`config.mk`:
```
export PLATFORM = ihp-sg13g2
export DESIGN_NAME = ldm_stm_sequencer
export DESIGN_NICKNAME = d
export VERILOG_FILES = /design/src/rtl/ldm_stm_sequencer.sv
export SDC_FILE = /design/constraint.sdc
export NUM_CORES = 1
export LEC_CHECK = 0
export BUFFER_PORTS_ARGS = -buffer_cell sg13g2_buf_1
export CORE_MARGIN = 30
export CORE_UTILIZATION = 40
export DETAILED_ROUTE_END_ITERATION = 8
export GPL_TIMING_DRIVEN = 0
export PLACE_DENSITY_LB_ADDON = 0.25
export REMOVE_ABC_BUFFERS = 1
export SLEW_MARGIN = 20
export SYNTH_ARGS = -nofsm -noshare
export SYNTH_HDL_FRONTEND = slang
export SYNTH_SLANG_ARGS = --single-unit
```
`constraint.sdc`:
```
create_clock -name CLK -period 2.9 [get_ports CLK]
set_clock_uncertainty 0.2 [all_clocks]
set_input_delay 0.145 -clock CLK [delete_from_list [all_inputs] [get_ports CLK]]
set_output_delay 0.145 -clock CLK [all_outputs]
set_load 0.02 [all_outputs]
```
`src/rtl/ldm_stm_sequencer.sv`:
```
// Load/store-multiple block transfer sequencer: walks a 16-bit register list in
// ascending order, issuing one memory access per set bit, then optionally writes back the base.
module ldm_stm_sequencer #(
   parameter int unsigned ADDR_STEP = 4
) (
   input  logic        CLK,
   input  logic        RESET,
   input  logic        start,
   input  logic        load,
   input  logic        increment,
   input  logic        writeback,
   input  logic [15:0] reg_list,
   input  logic [3:0]  base_reg,
   input  logic [31:0] base_addr,
   input  logic [31:0] rf_pa,
   input  logic        mem_ack,
   input  logic [31:0] mem_rdata,
   output logic [3:0]  rf_a,
   output logic [3:0]  rf_c,
   output logic        rf_enable,
   output logic [31:0] rf_wdata,
   output logic        mem_req,
   output logic        mem_we,
   output logic [31:0] mem_addr,
   output logic [31:0] mem_wdata,
   output logic        busy,
   output logic        done
);

   typedef enum logic [1:0] {
      IDLE = 2'd0,
      XFER = 2'd1,
      WB   = 2'd2,
      DONE = 2'd3
   } state_t;

   localparam logic [31:0] STEP = 32'(ADDR_STEP);

   function automatic logic [4:0] popcount16(input logic [15:0] v);
      logic [4:0] n;
      n = 5'd0;
      for (int i = 0; i < 16; i++) begin
         n = n + {4'd0, v[i]};
      end
      return n;
   endfunction

   function automatic logic [3:0] lowest_set(input logic [15:0] v);
      logic [3:0] idx;
      idx = 4'd0;
      for (int i = 15; i >= 0; i--) begin
         if (v[i]) begin
            idx = 4'(i);
         end
      end
      return idx;
   endfunction

   state_t      state_r, state_next_s;
   logic        load_r, inc_r, wb_r;
   logic [15:0] list_r, orig_list_r;
   logic [3:0]  base_reg_r;
   logic [31:0] addr_r, final_r;

   logic [31:0] span_s;
   logic [3:0]  cur_s;
   logic [15:0] remaining_s;
   logic        wb_take_s;

   assign span_s      = STEP * {27'd0, popcount16(reg_list)};
   assign cur_s       = lowest_set(list_r);
   assign remaining_s = list_r & ~(16'd1 << cur_s);
   // A load that overwrites the base register wins over the writeback value.
   assign wb_take_s   = wb_r & ~(load_r & orig_list_r[base_reg_r]);

   // State register and latched operation context.
   always_ff @(posedge CLK) begin
      if (!RESET) begin
         state_r     <= IDLE;
         load_r      <= 1'b0;
         inc_r       <= 1'b0;
         wb_r        <= 1'b0;
         list_r      <= 16'd0;
         orig_list_r <= 16'd0;
         base_reg_r  <= 4'd0;
         addr_r      <= 32'd0;
         final_r     <= 32'd0;
      end else begin
         state_r <= state_next_s;
         case (state_r)
            IDLE: begin
               if (start) begin
                  load_r      <= load;
                  inc_r       <= increment;
                  wb_r        <= writeback;
                  list_r      <= reg_list;
                  orig_list_r <= reg_list;
                  base_reg_r  <= base_reg;
                  addr_r      <= increment ? base_addr : base_addr - span_s;
                  final_r     <= increment ? base_addr + span_s : base_addr - span_s;
               end
            end
            XFER: begin
               if (mem_ack) begin
                  list_r <= remaining_s;
                  addr_r <= addr_r + STEP;
               end
            end
            default: begin
            end
         endcase
      end
   end

   // Next-state decode and output drive.
   always_comb begin
      state_next_s = state_r;
      rf_a         = 4'd0;
      rf_c         = 4'd0;
      rf_enable    = 1'b0;
      rf_wdata     = 32'd0;
      mem_req      = 1'b0;
      mem_we       = 1'b0;
      mem_addr     = 32'd0;
      mem_wdata    = 32'd0;
      done         = 1'b0;
      busy         = (state_r != IDLE);
      case (state_r)
         IDLE: begin
            if (start) begin
               state_next_s = (reg_list != 16'd0) ? XFER : DONE;
            end else begin
               state_next_s = IDLE;
            end
         end
         XFER: begin
            mem_req  = 1'b1;
            mem_we   = ~load_r;
            mem_addr = addr_r;
            if (!load_r) begin
               rf_a      = cur_s;
               mem_wdata = rf_pa;
            end else begin
               rf_a      = 4'd0;
            end
            if (mem_ack) begin
               if (load_r) begin
                  rf_enable = 1'b1;
                  rf_c      = cur_s;
                  rf_wdata  = mem_rdata;
               end else begin
                  rf_enable = 1'b0;
               end
               if (remaining_s == 16'd0) begin
                  state_next_s = wb_take_s ? WB : DONE;
               end else begin
                  state_next_s = XFER;
               end
            end else begin
               state_next_s = XFER;
            end
         end
         WB: begin
            rf_enable    = 1'b1;
            rf_c         = base_reg_r;
            rf_wdata     = final_r;
            state_next_s = DONE;
         end
         DONE: begin
            done         = 1'b1;
            state_next_s = IDLE;
         end
         default: begin
            state_next_s = IDLE;
         end
      endcase
   end

   logic unused_s;
   assign unused_s = inc_r;

endmodule

```
`ihp-sg13g2_excerpts/config.mk`:
```
# From ihp-sg13g2/config.mk (excerpt)
# A value set with ?= is a default, which the design's own settings replace.
export DONT_USE_CELLS += \
sg13g2_lgcp_1 \
sg13g2_sighold \
sg13g2_slgcp_1 \
sg13g2_dfrbp_2
export MIN_ROUTING_LAYER    ?= Metal2
export MAX_ROUTING_LAYER    ?= Metal5
```
`ihp-sg13g2_excerpts/tech.lef`:
```
# From ihp-sg13g2/lef/sg13g2_tech.lef (excerpt)
LAYER Metal1
  TYPE ROUTING ;
  DIRECTION HORIZONTAL ;
  PITCH 0.42 ;
  WIDTH 0.16 ;
END Metal1
LAYER Metal2
  TYPE ROUTING ;
  DIRECTION VERTICAL ;
  PITCH 0.48 ;
  WIDTH 0.20 ;
END Metal2
LAYER Metal3
  TYPE ROUTING ;
  DIRECTION HORIZONTAL ;
  PITCH 0.42 ;
  WIDTH 0.20 ;
END Metal3
LAYER Metal4
  TYPE ROUTING ;
  DIRECTION VERTICAL ;
  PITCH 0.48 ;
  WIDTH 0.20 ;
END Metal4
LAYER Metal5
  TYPE ROUTING ;
  DIRECTION HORIZONTAL ;
  PITCH 0.42 ;
  WIDTH 0.20 ;
END Metal5
# From ihp-sg13g2/lef/sg13g2_stdcell.lef (excerpt)
SITE CoreSite
  CLASS CORE ;
  SIZE 0.48 BY 3.78 ;
END CoreSite
```
`ihp-sg13g2_excerpts/setRC.tcl`:
```
# From ihp-sg13g2/setRC.tcl (excerpt)
# Resistance in kohm and capacitance in pF, per um of wire. Final timing uses extracted values instead.
set_layer_rc -layer Metal2 -resistance 2.53519E-03 -capacitance 1.69121E-04
set_layer_rc -layer Metal3 -resistance 1.54329E-03 -capacitance 1.82832E-04
set_layer_rc -layer Metal4 -resistance 6.31424E-04 -capacitance 1.66454E-04
set_layer_rc -layer Metal5 -resistance 6.84051E-04 -capacitance 8.57431E-05
set_wire_rc -signal -resistance 2.07259E-03 -capacitance 1.73072E-04
set_wire_rc -clock -resistance 2.48603E-03 -capacitance 1.44812E-04
```
`ihp-sg13g2_excerpts/cells.lib`:
```
/* Parts of the Liberty data used for synthesis and timing (excerpt, values as in the source).
   Cells: for some kinds of gate, the type with the most total area after synthesis of run 1. Some
   cells of the worst setup path after layout of run 1 are included. Some of that path's arcs have
   their delay table, in full. Where several tables fit an arc's edges, the slowest sets its delay;
   tables that set no delay on this path are left out. Further tables are examples, with their first
   few index points only. Other cells, attributes and tables are omitted. */
/* ihp-sg13g2/lib/sg13g2_stdcell_typ_1p20V_25C.lib */
library (sg13g2_stdcell_typ_1p20V_25C) {
  delay_model : table_lookup;
  capacitive_load_unit (1,pf);
  leakage_power_unit : "1pW";
  time_unit : "1ns";
  voltage_unit : "1V";
  input_threshold_pct_fall : 50;
  input_threshold_pct_rise : 50;
  nom_temperature : 25;
  nom_voltage : 1.2;
  output_threshold_pct_fall : 50;
  output_threshold_pct_rise : 50;
  slew_lower_threshold_pct_fall : 20;
  slew_lower_threshold_pct_rise : 20;
  slew_upper_threshold_pct_fall : 80;
  slew_upper_threshold_pct_rise : 80;
  operating_conditions (sg13g2_stdcell_typ_1p20V_25C) {
    process : 1;
    temperature : 25;
    voltage : 1.2;
  }
  lu_table_template (TIMING_DELAY_7x7ds1) {
    variable_1 : input_net_transition;
    variable_2 : total_output_net_capacitance;
  }
  power_lut_template (passive_POWER_7x1ds1) {
    variable_1 : input_transition_time;
  }
  cell (sg13g2_buf_1) {
    area : 7.2576;
    pin (X) {
      direction : "output";
      function : "A";
      timing () {
        related_pin : "A";
        timing_sense : positive_unate;
        timing_type : combinational;
        cell_fall (TIMING_DELAY_7x7ds1) {
          index_1 ("0.0186, 0.0966, 0.174, 0.3294, 0.6408, 1.263, 2.5074");
          index_2 ("0.001, 0.0234, 0.039, 0.0648, 0.108, 0.18, 0.3");
          values ( \
            "0.0526983, 0.107891, 0.142774, 0.200168, 0.296146, 0.455843, 0.722237", \
            "0.0854813, 0.142136, 0.177085, 0.234525, 0.330515, 0.491617, 0.756459", \
            "0.105421, 0.163464, 0.198522, 0.256115, 0.352066, 0.511884, 0.778005", \
            "0.132725, 0.194589, 0.229552, 0.287209, 0.383192, 0.54323, 0.809102", \
            "0.16867, 0.237272, 0.27227, 0.32979, 0.425438, 0.585066, 0.851331", \
            "0.212305, 0.292907, 0.329177, 0.387075, 0.482603, 0.641712, 0.908017", \
            "0.262584, 0.362418, 0.402889, 0.463657, 0.559591, 0.719389, 0.985341" \
          );
        }
      }
    }
    pin (A) {
      direction : "input";
      capacitance : 0.00226339;
    }
  }
  cell (sg13g2_dfrbpq_1) {
    area : 48.9888;
    cell_leakage_power : 510.516;
    pin (Q) {
      direction : "output";
      function : "IQ";
    }
    pin (CLK) {
      direction : "input";
      capacitance : 0.00276968;
      internal_power () {
        rise_power (passive_POWER_7x1ds1) {
          index_1 ("0.0186, 0.0966, 0.174");
          values ( \
            "0.0110468, 0.0106605, 0.0106869" \
          );
        }
      }
    }
    pin (D) {
      direction : "input";
      capacitance : 0.00141962;
    }
    pin (RESET_B) {
      direction : "input";
      capacitance : 0.00508666;
    }
    ff (IQ,IQN) {
      clear : "RESET_B'";
      clocked_on : "CLK";
      next_state : "D";
    }
  }
  cell (sg13g2_nand2_1) {
    area : 7.2576;
    cell_leakage_power : 81.2456;
    pin (Y) {
      direction : "output";
      function : "!(A*B)";
    }
    pin (A) {
      direction : "input";
      capacitance : 0.00288593;
    }
    pin (B) {
      direction : "input";
      capacitance : 0.00297812;
    }
  }
  cell (sg13g2_o21ai_1) {
    area : 9.072;
    cell_leakage_power : 126.64;
    pin (Y) {
      direction : "output";
      function : "!((A1+A2)*B1)";
    }
    pin (A1) {
      direction : "input";
      capacitance : 0.00337155;
    }
    pin (A2) {
      direction : "input";
      capacitance : 0.0033406;
    }
    pin (B1) {
      direction : "input";
      capacitance : 0.00320963;
    }
  }
  cell (sg13g2_xnor2_1) {
    area : 14.5152;
    pin (Y) {
      direction : "output";
      function : "!(A^B)";
      timing () {
        related_pin : "A";
        timing_sense : positive_unate;
        timing_type : combinational;
        when : "B";
        cell_fall (TIMING_DELAY_7x7ds1) {
          index_1 ("0.0186, 0.0966, 0.174, 0.3294, 0.6408, 1.263, 2.5074");
          index_2 ("0.001, 0.0234, 0.039, 0.0648, 0.108, 0.18, 0.3");
          values ( \
            "0.071193, 0.16795, 0.232227, 0.338121, 0.51493, 0.809684, 1.30039", \
            "0.106734, 0.203694, 0.26812, 0.374088, 0.551458, 0.84564, 1.33683", \
            "0.130174, 0.227612, 0.291968, 0.397946, 0.575111, 0.869976, 1.36067", \
            "0.163839, 0.262362, 0.326809, 0.43271, 0.609731, 0.904456, 1.39557", \
            "0.210486, 0.31224, 0.376005, 0.482153, 0.658833, 0.953468, 1.44452", \
            "0.269102, 0.378545, 0.442499, 0.54727, 0.723865, 1.01858, 1.50942", \
            "0.341313, 0.465667, 0.529794, 0.635591, 0.811128, 1.10565, 1.59615" \
          );
        }
      }
    }
    pin (A) {
      direction : "input";
      capacitance : 0.00562179;
    }
    pin (B) {
      direction : "input";
      capacitance : 0.00508831;
    }
  }
}
```
Word-level counts from Yosys, hierarchy flattened:

Index checks and enable logic that the tools add are counted.

* flip-flop bits (word level): 104
* input bits: 123
* output and inout port bits: 109
* word-level logic and storage cells: 95

* add/subtract/negate cells: 18
* order comparisons: 1
* eq/ne operators: 5
* shift operators: 1
* multiplexer cells: 49
* bitwise logic cells: 6
* reductions and logical operators: 7

Operator list (count)
* two-way mux 32 bit: 9
* case mux 32 bit (2 select lines): 2
* two-way mux 4 bit: 20
* adder 5 x 1 -> 5 bit: 11
* adder 32 x 3 -> 32 bit, second input constant: 1
* adder 32 x 7 -> 32 bit: 1
* two-way mux 16 bit: 2
* case mux 16 bit (2 select lines): 1
* subtractor 32 x 7 -> 32 bit: 1
* AND 16 bit: 1
* logical NOT 16 bit: 1
* inverter 16 bit: 1
* nonzero test 16 bit: 1
* left shift 1 x 4 -> 16 bit, first input constant: 1
* two-way mux 2 bit: 4
* case mux 2 bit (4 select lines): 1
* case mux 4 bit (2 select lines): 1
* two-way mux 1 bit: 7
* adder 4 x 1 -> 5 bit: 1
* < comparator 4 x 5 -> 1 bit, second input constant: 1
* adder 3 x 1 -> 4 bit: 1
* binary-select mux 1 bit (select 4 bit): 1
* equality test 2 bit, second input constant: 2
* inequality test 2 bit, second input constant: 2
* other kinds (10): 13

Longest topological paths before layout:

Gate-level depths: netlist of run 1.

* depth after elaboration: 23
* depth in mapped cells: 21
* mapped depth without buffers: 14

Worst setup path after synthesis of run 1:

OpenSTA, ideal clock, no wires.

* kind: input to register
* start point: input port reg_list[7]
* end point: register final_r[25]
* library setup time: 0.126 ns
* data arrival time: 2.661 ns
* data required time: 2.574 ns
* setup slack: -0.087 ns
* stages: 18
* buffers on the path: 4
* path through: xnor2_1 xnor2_1 xnor2_1 xnor2_1 nand4_1 and3_1 mux2_1 or4_2 buf_4 nand3_1 o21ai_1 buf_4 and4_1 buf_4 buf_8 nor4_1 mux2_1 nand3b_1

* cells in the longest elaborated chain, start to end: 11
* elaborated cells between the ends (all ways): 12
* classes of those cells: 11 x add/sub; 1 x mux

Ends and longest elaborated chain
* from (decl): line 12 `input logic [15:0] reg_list,`
* adder 5 x 1 -> 5 bit (*) (9 in series): line 43 `n = n + {4'd0, v[i]};`
* subtractor 32 x 7 -> 32 bit or adder 32 x 7 -> 32 bit (tied branches): line 100 `final_r <= increment ? base_addr + span_s : base_addr - span_s;`
* two-way mux 32 bit (*): line 100
* to (signal assigned): line 100
* to (decl): line 63 `logic [31:0] addr_r, final_r;`

Every way passes the cells marked *; elsewhere a longest branch is shown, timed or not.
A chain may end at the register's enable or synchronous reset.

Worst setup path after layout of run 1:

* start point: input port reg_list[5]
* end point: register addr_r[14]

* cells in the longest elaborated chain, start to end: 15

Ends and longest elaborated chain
* adder 5 x 1 -> 5 bit (11 in series): line 43
* subtractor 32 x 7 -> 32 bit: line 99 `addr_r <= increment ? base_addr : base_addr - span_s;`
* two-way mux 32 bit: line 99
* two-way mux 32 bit: line 92 `if (start) begin`
* case mux 32 bit (2 select lines): line 90 `case (state_r)`
* to (signal assigned): line 99
* to (signal assigned): line 106 `addr_r <= addr_r + STEP;`
* to (decl): line 63

Every way passes these cells. The select of a mux whose other input is x is not followed.

The excerpt's cells in the synthesized netlist of run 1:

Cells by type
* dfrbpq_1: count 104, area 5094.8 sq um
* nand2_1: count 130, area 943.5 sq um
* o21ai_1: count 100, area 907.2 sq um
* buf_1: count 110, area 798.3 sq um
* xnor2_1: count 39, area 566.1 sq um
* other types (38): count 843, area 8663.2 sq um
* total: count 1326, area 16973.1 sq um

Cell delays on the worst setup path of the routed design of run 1:

Extracted parasitics: loads include the wires, and delays are computed at the effective capacitance, not at the whole load.

* kind: input to register
* input arrival: 0.1450 ns

Arcs
* buf_1: timing arc A to X, edge in and out fall to fall, wire delay to the input 0.0000 ns, input slew 0.0001 ns, fanout 1, load 0.0033 pF, arc delay 0.0506 ns
* buf_1: timing arc A to X, edge in and out fall to fall, wire delay to the input 0.0000 ns, input slew 0.0199 ns, fanout 4, load 0.0254 pF, arc delay 0.1126 ns
* buf_2: timing arc A to X, edge in and out fall to fall, wire delay to the input 0.0001 ns, input slew 0.0847 ns, fanout 8, load 0.0318 pF, arc delay 0.1336 ns
* or2_1: timing arc A to X, edge in and out fall to fall, wire delay to the input 0.0006 ns, input slew 0.0616 ns, fanout 2, load 0.0085 pF, arc delay 0.1306 ns
* mux2_2: timing arc A1 to X, edge in and out fall to fall, wire delay to the input 0.0000 ns, input slew 0.0426 ns, fanout 3, load 0.0177 pF, arc delay 0.1595 ns
* a22oi_1: timing arc B1 to Y, edge in and out fall to rise, wire delay to the input 0.0003 ns, input slew 0.0571 ns, fanout 2, load 0.0076 pF, arc delay 0.1119 ns
* nand2_1: timing arc B to Y, edge in and out rise to fall, wire delay to the input 0.0001 ns, input slew 0.1040 ns, fanout 4, load 0.0182 pF, arc delay 0.1432 ns
* o21ai_1: timing arc A1 to Y, edge in and out fall to rise, wire delay to the input 0.0001 ns, input slew 0.1238 ns, fanout 1, load 0.0045 pF, arc delay 0.1275 ns
* nand3_1: timing arc B to Y, edge in and out rise to fall, wire delay to the input 0.0000 ns, input slew 0.0890 ns, fanout 4, load 0.0180 pF, arc delay 0.1854 ns
* buf_1: timing arc A to X, edge in and out fall to fall, wire delay to the input 0.0001 ns, input slew 0.1698 ns, fanout 2, load 0.0117 pF, arc delay 0.1320 ns
* and4_2: timing arc B to X, edge in and out fall to fall, wire delay to the input 0.0002 ns, input slew 0.0485 ns, fanout 1, load 0.0039 pF, arc delay 0.1010 ns
* a221oi_1: timing arc C1 to Y, edge in and out fall to rise, wire delay to the input 0.0000 ns, input slew 0.0274 ns, fanout 1, load 0.0051 pF, arc delay 0.0946 ns
* buf_2: timing arc A to X, edge in and out rise to rise, wire delay to the input 0.0001 ns, input slew 0.1324 ns, fanout 4, load 0.0204 pF, arc delay 0.1350 ns
* nand3_1: timing arc A to Y, edge in and out rise to fall, wire delay to the input 0.0004 ns, input slew 0.0546 ns, fanout 1, load 0.0042 pF, arc delay 0.0758 ns
* o21ai_1: timing arc B1 to Y, edge in and out fall to rise, wire delay to the input 0.0000 ns, input slew 0.0640 ns, fanout 2, load 0.0076 pF, arc delay 0.0662 ns
* buf_1: timing arc A to X, edge in and out rise to rise, wire delay to the input 0.0001 ns, input slew 0.1118 ns, fanout 1, load 0.0049 pF, arc delay 0.0987 ns
* and4_2: timing arc C to X, edge in and out rise to rise, wire delay to the input 0.0001 ns, input slew 0.0328 ns, fanout 3, load 0.0532 pF, arc delay 0.2773 ns
* buf_8: timing arc A to X, edge in and out rise to rise, wire delay to the input 0.0016 ns, input slew 0.1358 ns, fanout 8, load 0.0564 pF, arc delay 0.1279 ns
* nor4_2: timing arc B to Y, edge in and out rise to fall, wire delay to the input 0.0014 ns, input slew 0.0442 ns, fanout 2, load 0.0105 pF, arc delay 0.0513 ns
* xnor2_1: timing arc A to Y, edge in and out fall to fall, wire delay to the input 0.0001 ns, input slew 0.0788 ns, fanout 1, load 0.0089 pF, arc delay 0.1328 ns
* a221oi_1: timing arc B2 to Y, edge in and out fall to rise, wire delay to the input 0.0001 ns, input slew 0.0817 ns, fanout 1, load 0.0072 pF, arc delay 0.1863 ns

* data arrival time: 2.7842 ns
* data required time: 2.8485 ns
* setup slack: 0.0643 ns

==> key figures, run 1 <==
Outcome
  • Failing checks: max-fanout violations
  • Status: complete, but fails checks

Timing
  • Worst rel slew slack: 83.35%
  • Final setup violation count: 0
  • Final Max Tran Viols: 0
  • Fin crit share: 97.78%
  • Final worst setup slack: 64.26 ps
  • Maximum clock rate: 0.3526 GHz
  • Slew @ Worst Pin: 417.4 ps
  • Fin crit period: 2836 ps
  • Pins over their fanout limit: 1
  • Final hold viol count: 0

Floorplan
  • Die width: 266.0 um
  • Core outline area: 41930 um2
  • Num ports: 232
  • Die Y-Extent: 266.0 um
  • Tap cells: 0
  • Starting Density: 40.48%
  • Site row count: 54
  • Die area: 70760 um2

Logic synthesis
  • Synth top area share: 30.02%
  • Ys Warns: 1
  • Post-Syn Area: 16980 um2
  • Sequential cell area fraction in the yosys report: 30.02%
  • Post-Syn Instances: 1326
  • Synth area leaders: dfrbpq_1 (30%), nand2_1 (5.6%), o21ai_1 (5.3%), and2_1 (5.1%), a21oi_1 (4.9%)
  • Avg Cell Area, Syn: 12.80 um2
  • Main flop type after synthesis: dfrbpq_1
  • Dominant cell type by area after synthesis: dfrbpq_1
  • Post-synthesis register bit count: 104
  • Library cells used by synthesis: 43

Clock network
  • Num CTS Buffers: 17
  • Sink Count: 104
  • CTS tree: built
  • Clk Latency, worst-skew pair: 300 ps
  • Deepest clock path buffer count: 2
  • Clock Root Buffer: buf_8
  • Clk pin slew, worst setup/hold paths: 30 ps
  • H-tree depth: 4

Job
  • Max-cap violations: 0

Placed design
  • Place WS: -1251 ps
  • Input/output buffers: 231
  • DPL Wire Length: 43530 um
  • Gpl congestion: 0.6386

Detailed routing
  • DRC viols: 0
  • Metal3 routed WL: 25910 um
  • Metal4 wire len: 2826 um
  • Uppermost routed layer: Metal5
  • WL per Instance: 30.48 um
  • Drt via density: 6.183
  • DR iter-0 viols: 849
  • Final wirelength: 54540 um
  • Total number of vias: 11061
  • DRT Pass-1 Iters: 5
  • Metal2 WL: 25690 um
  • Post-route ant nets: 0

Pwr
  • Power Density: 238.7 nW/um2
  • P_leak: 1374 nW
  • Peak VDD IR: 0.008757 V

Layout
  • NumNets Final: 1906
  • N_diodes: 0
  • Most frequent cells in the layout: buf_1 (369), nand2_1 (128), dfrbpq_1 (104), tiehi (104), o21ai_1 (100)
  • Commonest non-fill, non-tap cell in the layout: buf_1
  • P&R area growth vs syn: 27.14%
  • Fraction of layout cells with a size suffix above 1: 7.155%
  • Post-layout util: 51.47%

Critical path
  • Worst setup EP type: register
  • Kind of critical path: input pin to register
  • Reg2reg start: state_r[1]$_SDFF_PN0_
  • Worst Setup SP: reg_list[5]
  • Data arrival, critical path: 2780 ps
  • Startpoint Class: input pin
  • Critical Path RT: 2850 ps
  • Worst-path maximum fanout: 8

Global routing
  • Number of global-route vias before repair: 10696
  • First-pass GRT wire length: 78730 um
  • Largest net degree at the start of global routing: 17
  • Initial antenna violation count: 0
  • Tot GR Track Use: 9.836%
  • Grt ovf: 0

Min path
  • Min-Delay Path Class: input pin to register
  • Hold wc startpoint: reg_list[5]
[repair_timing]
item                       4_1_cts  5_1_grt
cloned                           0        0
setup endpoints to repair       92       81
hold buffers                    52        0
setup buffers                   29       34
hold endpoints to repair        76        0
resized for setup               44       49
pin swaps                       17       30
[per-stage QoR]
stage               setup TNS, ps  cells  power [mW]  hold slack (ps)  instance area, um2
finish                          0   1789       5.151            28.60               21580
global route               -570.1   1789       5.369            14.96               21580
CTS                             0   1755       5.003            3.531               21070
detailed placement         -59070   1651       3.537            92.59               19050
global placement          -226660   1524       3.451            86.18               18130
floorplan                  -12190   1293       3.053            26.71               16450
[power breakdown]
group | switching [mW] | internal, mW | total [mW]
logic | 0.973 | 0.688 | 1.66
clock network | 0.474 | 0.835 | 1.31
registers | 0.0706 | 2.11 | 2.18
[kinds of logic (layout without fill, tap and decap cells)]
| family | Yosys count | after routing | synth area share, % |
|---|---|---|---|
| flops | 104 | 104 | 30.02 |
| mux | 27 | 27 | 3.528 |
| compound gates | 295 | 295 | 17.53 |
| simple gates | 649 | 649 | 35.40 |
| xor+xnor | 43 | 43 | 3.677 |
| buf+inv | 207 | 567 | 9.803 |
| other cells | 1 | 104 | 0.04276 |
[sequential cells by signal (all words and copies together), names as in the netlist]
register / count
load_r: 1
state_r: 2
final_r: 32
orig_list_r: 16
list_r: 16
wb_r: 1
base_reg_r: 4
addr_r: 32
[synthesized netlist by cell type (all sizes together), types with 23 or more instances]
master / instances
nor3: 60
buf: 136
nand4: 29
and2: 97
a21oi: 93
and4: 23
dfrbpq: 104
a22oi: 63
nand2b: 29
xnor2: 39
nand3: 76
nor2: 93
inv: 71
o21ai: 100
nand2: 132
[critical path, cell delays in order]
cell	delay, ps
buf_1	50
buf_1	110
buf_2	130
or2_1	130
mux2_2	160
a22oi_1	110
nand2_1	140
o21ai_1	130
nand3_1	190
buf_1	130
and4_2	100
a221oi_1	90
buf_2	140
nand3_1	80
o21ai_1	70
buf_1	100
and4_2	280
buf_8	130
nor4_2	50
xnor2_1	130
a221oi_1	190
[layout make-up]
cell class | count | area (um2)
fillers | 2536 | 20350
multi-input cells | 1014 | 10370
flip-flops and latches | 104 | 5095
repair buffers | 471 | 4182
tie cells | 104 | 754.8
clock buffers | 17 | 749.3
inverters | 71 | 391.9
clock inverters | 8 | 43.55
[final timing paths]
| kind | end | slack (ps) | depth (start not counted) |
|---|---|---|---|
| max | addr_r[14]$_SDFFE_PN0P_ | 60 | 21 |
| min | list_r[5]$_SDFFE_PN0P_ | 30 | 4 |
| max reg2reg | addr_r[28]$_SDFFE_PN0P_ | 210 | 17 |
| min reg2reg | orig_list_r[7]$_SDFFE_PN0P_ | 100 | 2 |
[layer usage]
layer | vias to the layer above | track usage [%]
Metal1 | 5521 | -
Metal2 | 5103 | 22.99
Metal3 | 425 | 16.60
Metal4 | 12 | 0.4277
Metal5 | - | 0
(Power assumes the default switching activity.)
==> run 2, diff against run 1 <==
==> constraint.sdc (replaced) <==
create_clock -name CLK -period 2.9 [get_ports CLK]
set_clock_uncertainty 0.2 [all_clocks]
set_input_delay 0.29 -clock CLK [delete_from_list [all_inputs] [get_ports CLK]]
set_output_delay 0.29 -clock CLK [all_outputs]
set_load 0.02 [all_outputs]
==> run 2 against run 1 <==
  * Final cell count fell by 0.39%
  * Worst hold slack gained 3.7 ps
  * Sequential power about the same
  * Setup slack got worse by 110 ps
  * Critical endpoint is now final_r[28]$_SDFFE_PN0P_
  * First-iteration DRC count rose by 2.0%
  * Cell area up 0.17%
  * Via count is 0.11% higher
  * Total power is 1.8% higher
  * Die area unchanged
  * Register-to-register slack hardly changed
  * Largest power group unchanged
  * Combinational power is 5% higher
  * Largest cell class unchanged
  * The run ends with max-fanout violations, negative setup slack unresolved
  * Utilization grew 0.087 points
==> key figures, run 2 (same netlist as run 1, synthesis figures left out) <==
Layout
  • NumNets Final: 1899
  • Most frequent cells in the layout: buf_1 (388), nand2_1 (126), dfrbpq_1 (104), tiehi (104), o21ai_1 (100)
  • Fraction of layout cells with a size suffix above 1: 8.418%
  • Commonest non-fill, non-tap cell in the layout: buf_1
  • P&R area growth vs syn: 27.35%
  • Post-layout util: 51.55%
  • Biggest regs: addr_r (32), final_r (32)
  • Final Cell Area: 21620 um2
  • N_diodes: 0

Timing
  • Maximum clock rate: 0.3395 GHz
  • Worst rel slew slack: 82.91%
  • Final setup violation count: 16
  • Fin crit period: 2946 ps
  • Pins over their fanout limit: 1
  • Slew @ Worst Pin: 428.5 ps
  • Post-Route Setup TNS: -321.9 ps
  • Final hold viol count: 0
  • Fin crit share: 101.6%
  • Final worst setup slack: -45.84 ps
  • RSZ-0062 raised after global routing: true
  • Final Max Tran Viols: 0

Detailed routing
  • Drt via density: 6.214
  • Post-route ant nets: 0
  • DR iter-0 viols: 866
  • WL per Instance: 30.75 um
  • Final wirelength: 54800 um
  • DRT Pass-1 Iters: 5
  • Total number of vias: 11073
  • DRC viols: 0

Floorplan
  • Die width: 266.0 um
  • Tap cells: 0
  • Die Y-Extent: 266.0 um
  • Site row count: 54
  • Num ports: 232
  • Die area: 70760 um2
  • Starting Density: 40.48%
  • Core outline area: 41930 um2

Critical path
  • Worst Setup SP: reg_list[7]
  • Worst-path maximum fanout: 8
  • Startpoint Class: input pin
  • Critical Path RT: 2880 ps
  • Worst Path Buf+Inv: 8
  • Worst setup EP type: register
  • CP max stage delay: 200 ps
  • Most used cell along the critical path: buf_2
  • Data arrival, critical path: 2920 ps
  • CP top delay family: buffers and inverters
  • Reg2reg start: addr_r[3]$_SDFFE_PN0P_
  • Critical path cell sequence: buf_16 -> xnor2_1 -> buf_2 -> xnor2_1 -> xnor2_1 -> buf_2 -> nand2_2 -> a221oi_1 -> nand4_1 -> buf_4 -> mux2_1 -> a221oi_1 -> o21ai_1 -> buf_2 -> a221oi_1 -> buf_2 -> buf_2 -> nor3_2 -> buf_8 -> and4_2 -> nor3_2 -> nand3b_1
  • Slowest-stage cell, CP: and4_2
  • Kind of critical path: input pin to register

Clock network
  • Clk Latency, worst-skew pair: 300 ps
  • Clk pin slew, worst setup/hold paths: 30 ps
  • H-tree depth: 4
  • CTS tree: built
  • Num CTS Buffers: 17
  • Deepest clock path buffer count: 2
  • Sink Count: 104
  • Clock Root Buffer: buf_8

Pwr
  • Peak VDD IR: 0.009407 V
  • Power Total: 5.245 mW
  • Power Density: 242.6 nW/um2
  • P_leak: 1372 nW

Min path
  • Min-Delay Path Class: input pin to register
  • Hold wc startpoint: reg_list[10]

Global routing
  • Tot GR Track Use: 9.788%
  • Grt ovf: 0
  • Largest net degree at the start of global routing: 17
  • Initial antenna violation count: 0
  • First-pass GRT wire length: 78030 um
  • Number of global-route vias before repair: 10517

Placed design
  • Place WS: -1396 ps
  • DPL Wire Length: 43530 um
  • Gpl congestion: 0.6386
  • Input/output buffers: 231
  • DP Area: 19050 um2

Outcome
  • Failing checks: max-fanout violations, negative setup slack
  • Status: complete, but fails checks

Job
  • Max-cap violations: 0
## run 2: worst paths after layout
check | end | slack [ps] | cells after the start
max reg2reg | addr_r[31]$_SDFFE_PN0P_ | 200 | 13
max | final_r[28]$_SDFFE_PN0P_ | -50 | 22
min | list_r[10]$_SDFFE_PN0P_ | 30 | 3
min reg2reg | orig_list_r[10]$_SDFFE_PN0P_ | 100 | 2
## run 2: where the power goes
part | total [mW] | internal (mW) | switching (mW)
registers | 2.18 | 2.11 | 0.0712
clock network | 1.31 | 0.835 | 0.478
logic | 1.75 | 0.753 | 0.998
total | 5.25 | 3.70 | 1.55
## run 2: tightest hold or removal path, cell delays in order
cell	delay, ps
buf_2	90
a22oi_1	80
nor2_1	40
## run 2: repair_timing
action,4_1_cts,5_1_grt
hold buffers,10,2
pin swaps,23,75
hold endpoints to repair,12,3
gates resized for setup,71,72
setup buffers,37,64
setup endpoints to repair,96,86
## run 2: cell type report
cell class	instances	area [um2]
multi-input combinational	1014	10410
tie	104	754.8
sequential	104	5095
clock inverter	8	43.55
timing repair buffer	464	4169
inverter	71	391.9
clock buffer	17	749.3
fill	2534	20320
## run 2: per-stage QoR
step,hold slack [ps],std cells
6_report,32.30,1782
3_3_place_gp,86.18,1524
3_5_place_dp,92.59,1651
2_1_floorplan,63.43,1293
4_1_cts,5.678,1721
5_1_grt,19.33,1782
## run 2: routing by layer
metal	track usage (%)	wire, um
Metal2	22.65	25440
Metal4	0.4958	3075
Metal3	16.65	26270
Metal5	0	17
==> run 3, diff against run 2 <==
Settings changed: RECOVER_POWER set to 50.
==> run 3 against run 2 <==
  * The run still ends with max-fanout violations, negative setup slack unresolved
  * Combinational power hardly changed
  * Critical path depth did not move
  * Global-route usage did not move
  * First-iteration DRC count did not move
  * Utilization is essentially flat
  * Non-clock buffer count is the same
  * Register-to-register slack got worse by 50 ps
==> key figures, run 3 (same netlist as run 1, synthesis figures left out) <==
Layout
  • Post-layout util: 51.54%
  • Fraction of layout cells with a size suffix above 1: 8.305%
  • Biggest regs: addr_r (32), final_r (32)
  • N_diodes: 0
  • Fillers: 2536
  • Commonest non-fill, non-tap cell in the layout: buf_1
  • NumNets Final: 1899
  • Register area: 5095 um2
  • Area occupied by multi-input gates: 10410 um2
  • Most frequent cells in the layout: buf_1 (390), nand2_1 (126), dfrbpq_1 (104), tiehi (104), o21ai_1 (100)
  • P&R area growth vs syn: 27.33%

Timing
  • Fin crit share: 101.6%
  • Fin crit period: 2946 ps
  • Pins over their fanout limit: 1
  • RSZ-0062 raised after global routing: true
  • Final setup violation count: 13
  • Final hold slack: 32.28 ps
  • Worst rel slew slack: 82.87%
  • Final hold viol count: 0
  • Maximum clock rate: 0.3394 GHz
  • Final worst setup slack: -46.17 ps
  • Slew @ Worst Pin: 429.4 ps
  • Final Max Tran Viols: 0

Min path
  • Worst hold path depth: 3
  • Min-Delay Path Class: input pin to register

Placed design
  • Gpl congestion: 0.6386
  • Place WS: -1396 ps
  • DPL Wire Length: 43530 um
  • Input/output buffers: 231

Outcome
  • Failing checks: max-fanout violations, negative setup slack
  • Status: complete, but fails checks

Floorplan
  • Starting Density: 40.48%
  • Site row count: 54
  • Die width: 266.0 um
  • Tap cells: 0
  • Core outline area: 41930 um2
  • Die area: 70760 um2
  • Num ports: 232
  • Die Y-Extent: 266.0 um

Detailed routing
  • DR iter-0 viols: 866
  • Post-route ant nets: 0
  • Total number of vias: 11063
  • DRT Pass-1 Iters: 4
  • DRC viols: 0
  • Drt via density: 6.208
  • Final wirelength: 54800 um
  • WL per Instance: 30.75 um

Clock network
  • Clk pin slew, worst setup/hold paths: 30 ps
  • H-tree depth: 4
  • Clk Latency, worst-skew pair: 300 ps
  • Clock Root Buffer: buf_8
  • Sink Count: 104
  • CTS tree: built
  • Deepest clock path buffer count: 2
  • Num CTS Buffers: 17

Critical path
  • Kind of critical path: input pin to register
  • Worst R2R Path Depth: 17
  • Worst setup EP type: register
  • Data arrival, critical path: 2910 ps
  • Startpoint Class: input pin
  • Worst-path maximum fanout: 7
  • Critical Path RT: 2860 ps

Pwr
  • Power Density: 242.6 nW/um2
  • P_leak: 1372 nW
  • Power Total: 5.243 mW
  • Peak VDD IR: 0.009411 V

Global routing
  • Tot GR Track Use: 9.788%
  • First-pass GRT wire length: 78030 um
  • Number of global-route vias before repair: 10517
  • Initial antenna violation count: 0
  • Grt ovf: 0
  • Largest net degree at the start of global routing: 17

Job
  • Max-cap violations: 0
## run 3: cell types whose count changed in the layout (fill, tap and decap cells not counted)
cell / change
buf_2: -2
buf_1: +2
## run 3: area by class of cell
class / instances / area share (%)
multi-input combinational: 1014 / 48.18
sequential: 104 / 23.57
timing repair buffer: 464 / 19.27
tie: 104 / 3.492
clock buffer: 17 / 3.467
inverter: 71 / 1.813
clock inverter: 8 / 0.2015
## run 3: layer usage
layer   track usage, %  vias up  wire length [um]
Metal5               0        -                16
Metal2           22.65     5098             25550
Metal3           16.65      460             26280
Metal1               -     5499                 -
Metal4          0.4958        6              2953
## run 3: timing repair
item,in CTS,in global routing
hold buffers,10,2
setup endpoints to repair,96,86
resized for setup,71,72
hold endpoints to repair,12,3
pin swaps,23,75
setup buffers,37,64
## run 3: worst paths after layout
check                                     from  slack [ps]                           end
setup reg to reg         state_r[1]$_SDFF_PN0_         150       addr_r[28]$_SDFFE_PN0P_
hold / removal                    reg_list[10]          30       list_r[10]$_SDFFE_PN0P_
hold reg to reg   orig_list_r[10]$_SDFFE_PN0P_         100  orig_list_r[10]$_SDFFE_PN0P_
setup / recovery                   reg_list[7]         -50       addr_r[12]$_SDFFE_PN0P_
## run 3: metrics by stage
stage | cells | area, um2 | setup TNS [ps]
6_report | 1782 | 21610 | -283.1
5_1_grt | 1782 | 21610 | -5113
3_5_place_dp | 1651 | 19050 | -71500
2_1_floorplan | 1293 | 16450 | -23680
3_3_place_gp | 1524 | 18130 | -248630
4_1_cts | 1721 | 20570 | -59.03
## run 3: report_power, final
part / switching, mW / internal [mW]
Sequential: 0.0712 / 2.11
Combinational: 0.999 / 0.753
Clock: 0.476 / 0.835
Total: 1.55 / 3.70
## run 3: critical path: stages
cell and delay [ps]:
buf_16 60, xnor2_1 100, buf_2 110, xnor2_1 110, xnor2_1 120, buf_2 130
buf_1 90, xnor2_1 80, buf_2 120, a21o_1 140, and4_2 110, mux2_1 120
a221oi_1 150, buf_2 140, nand3_1 90, o21ai_1 80, buf_2 130, nand4_1 180
buf_4 170, and4_1 110, xnor2_1 120, a221oi_1 150
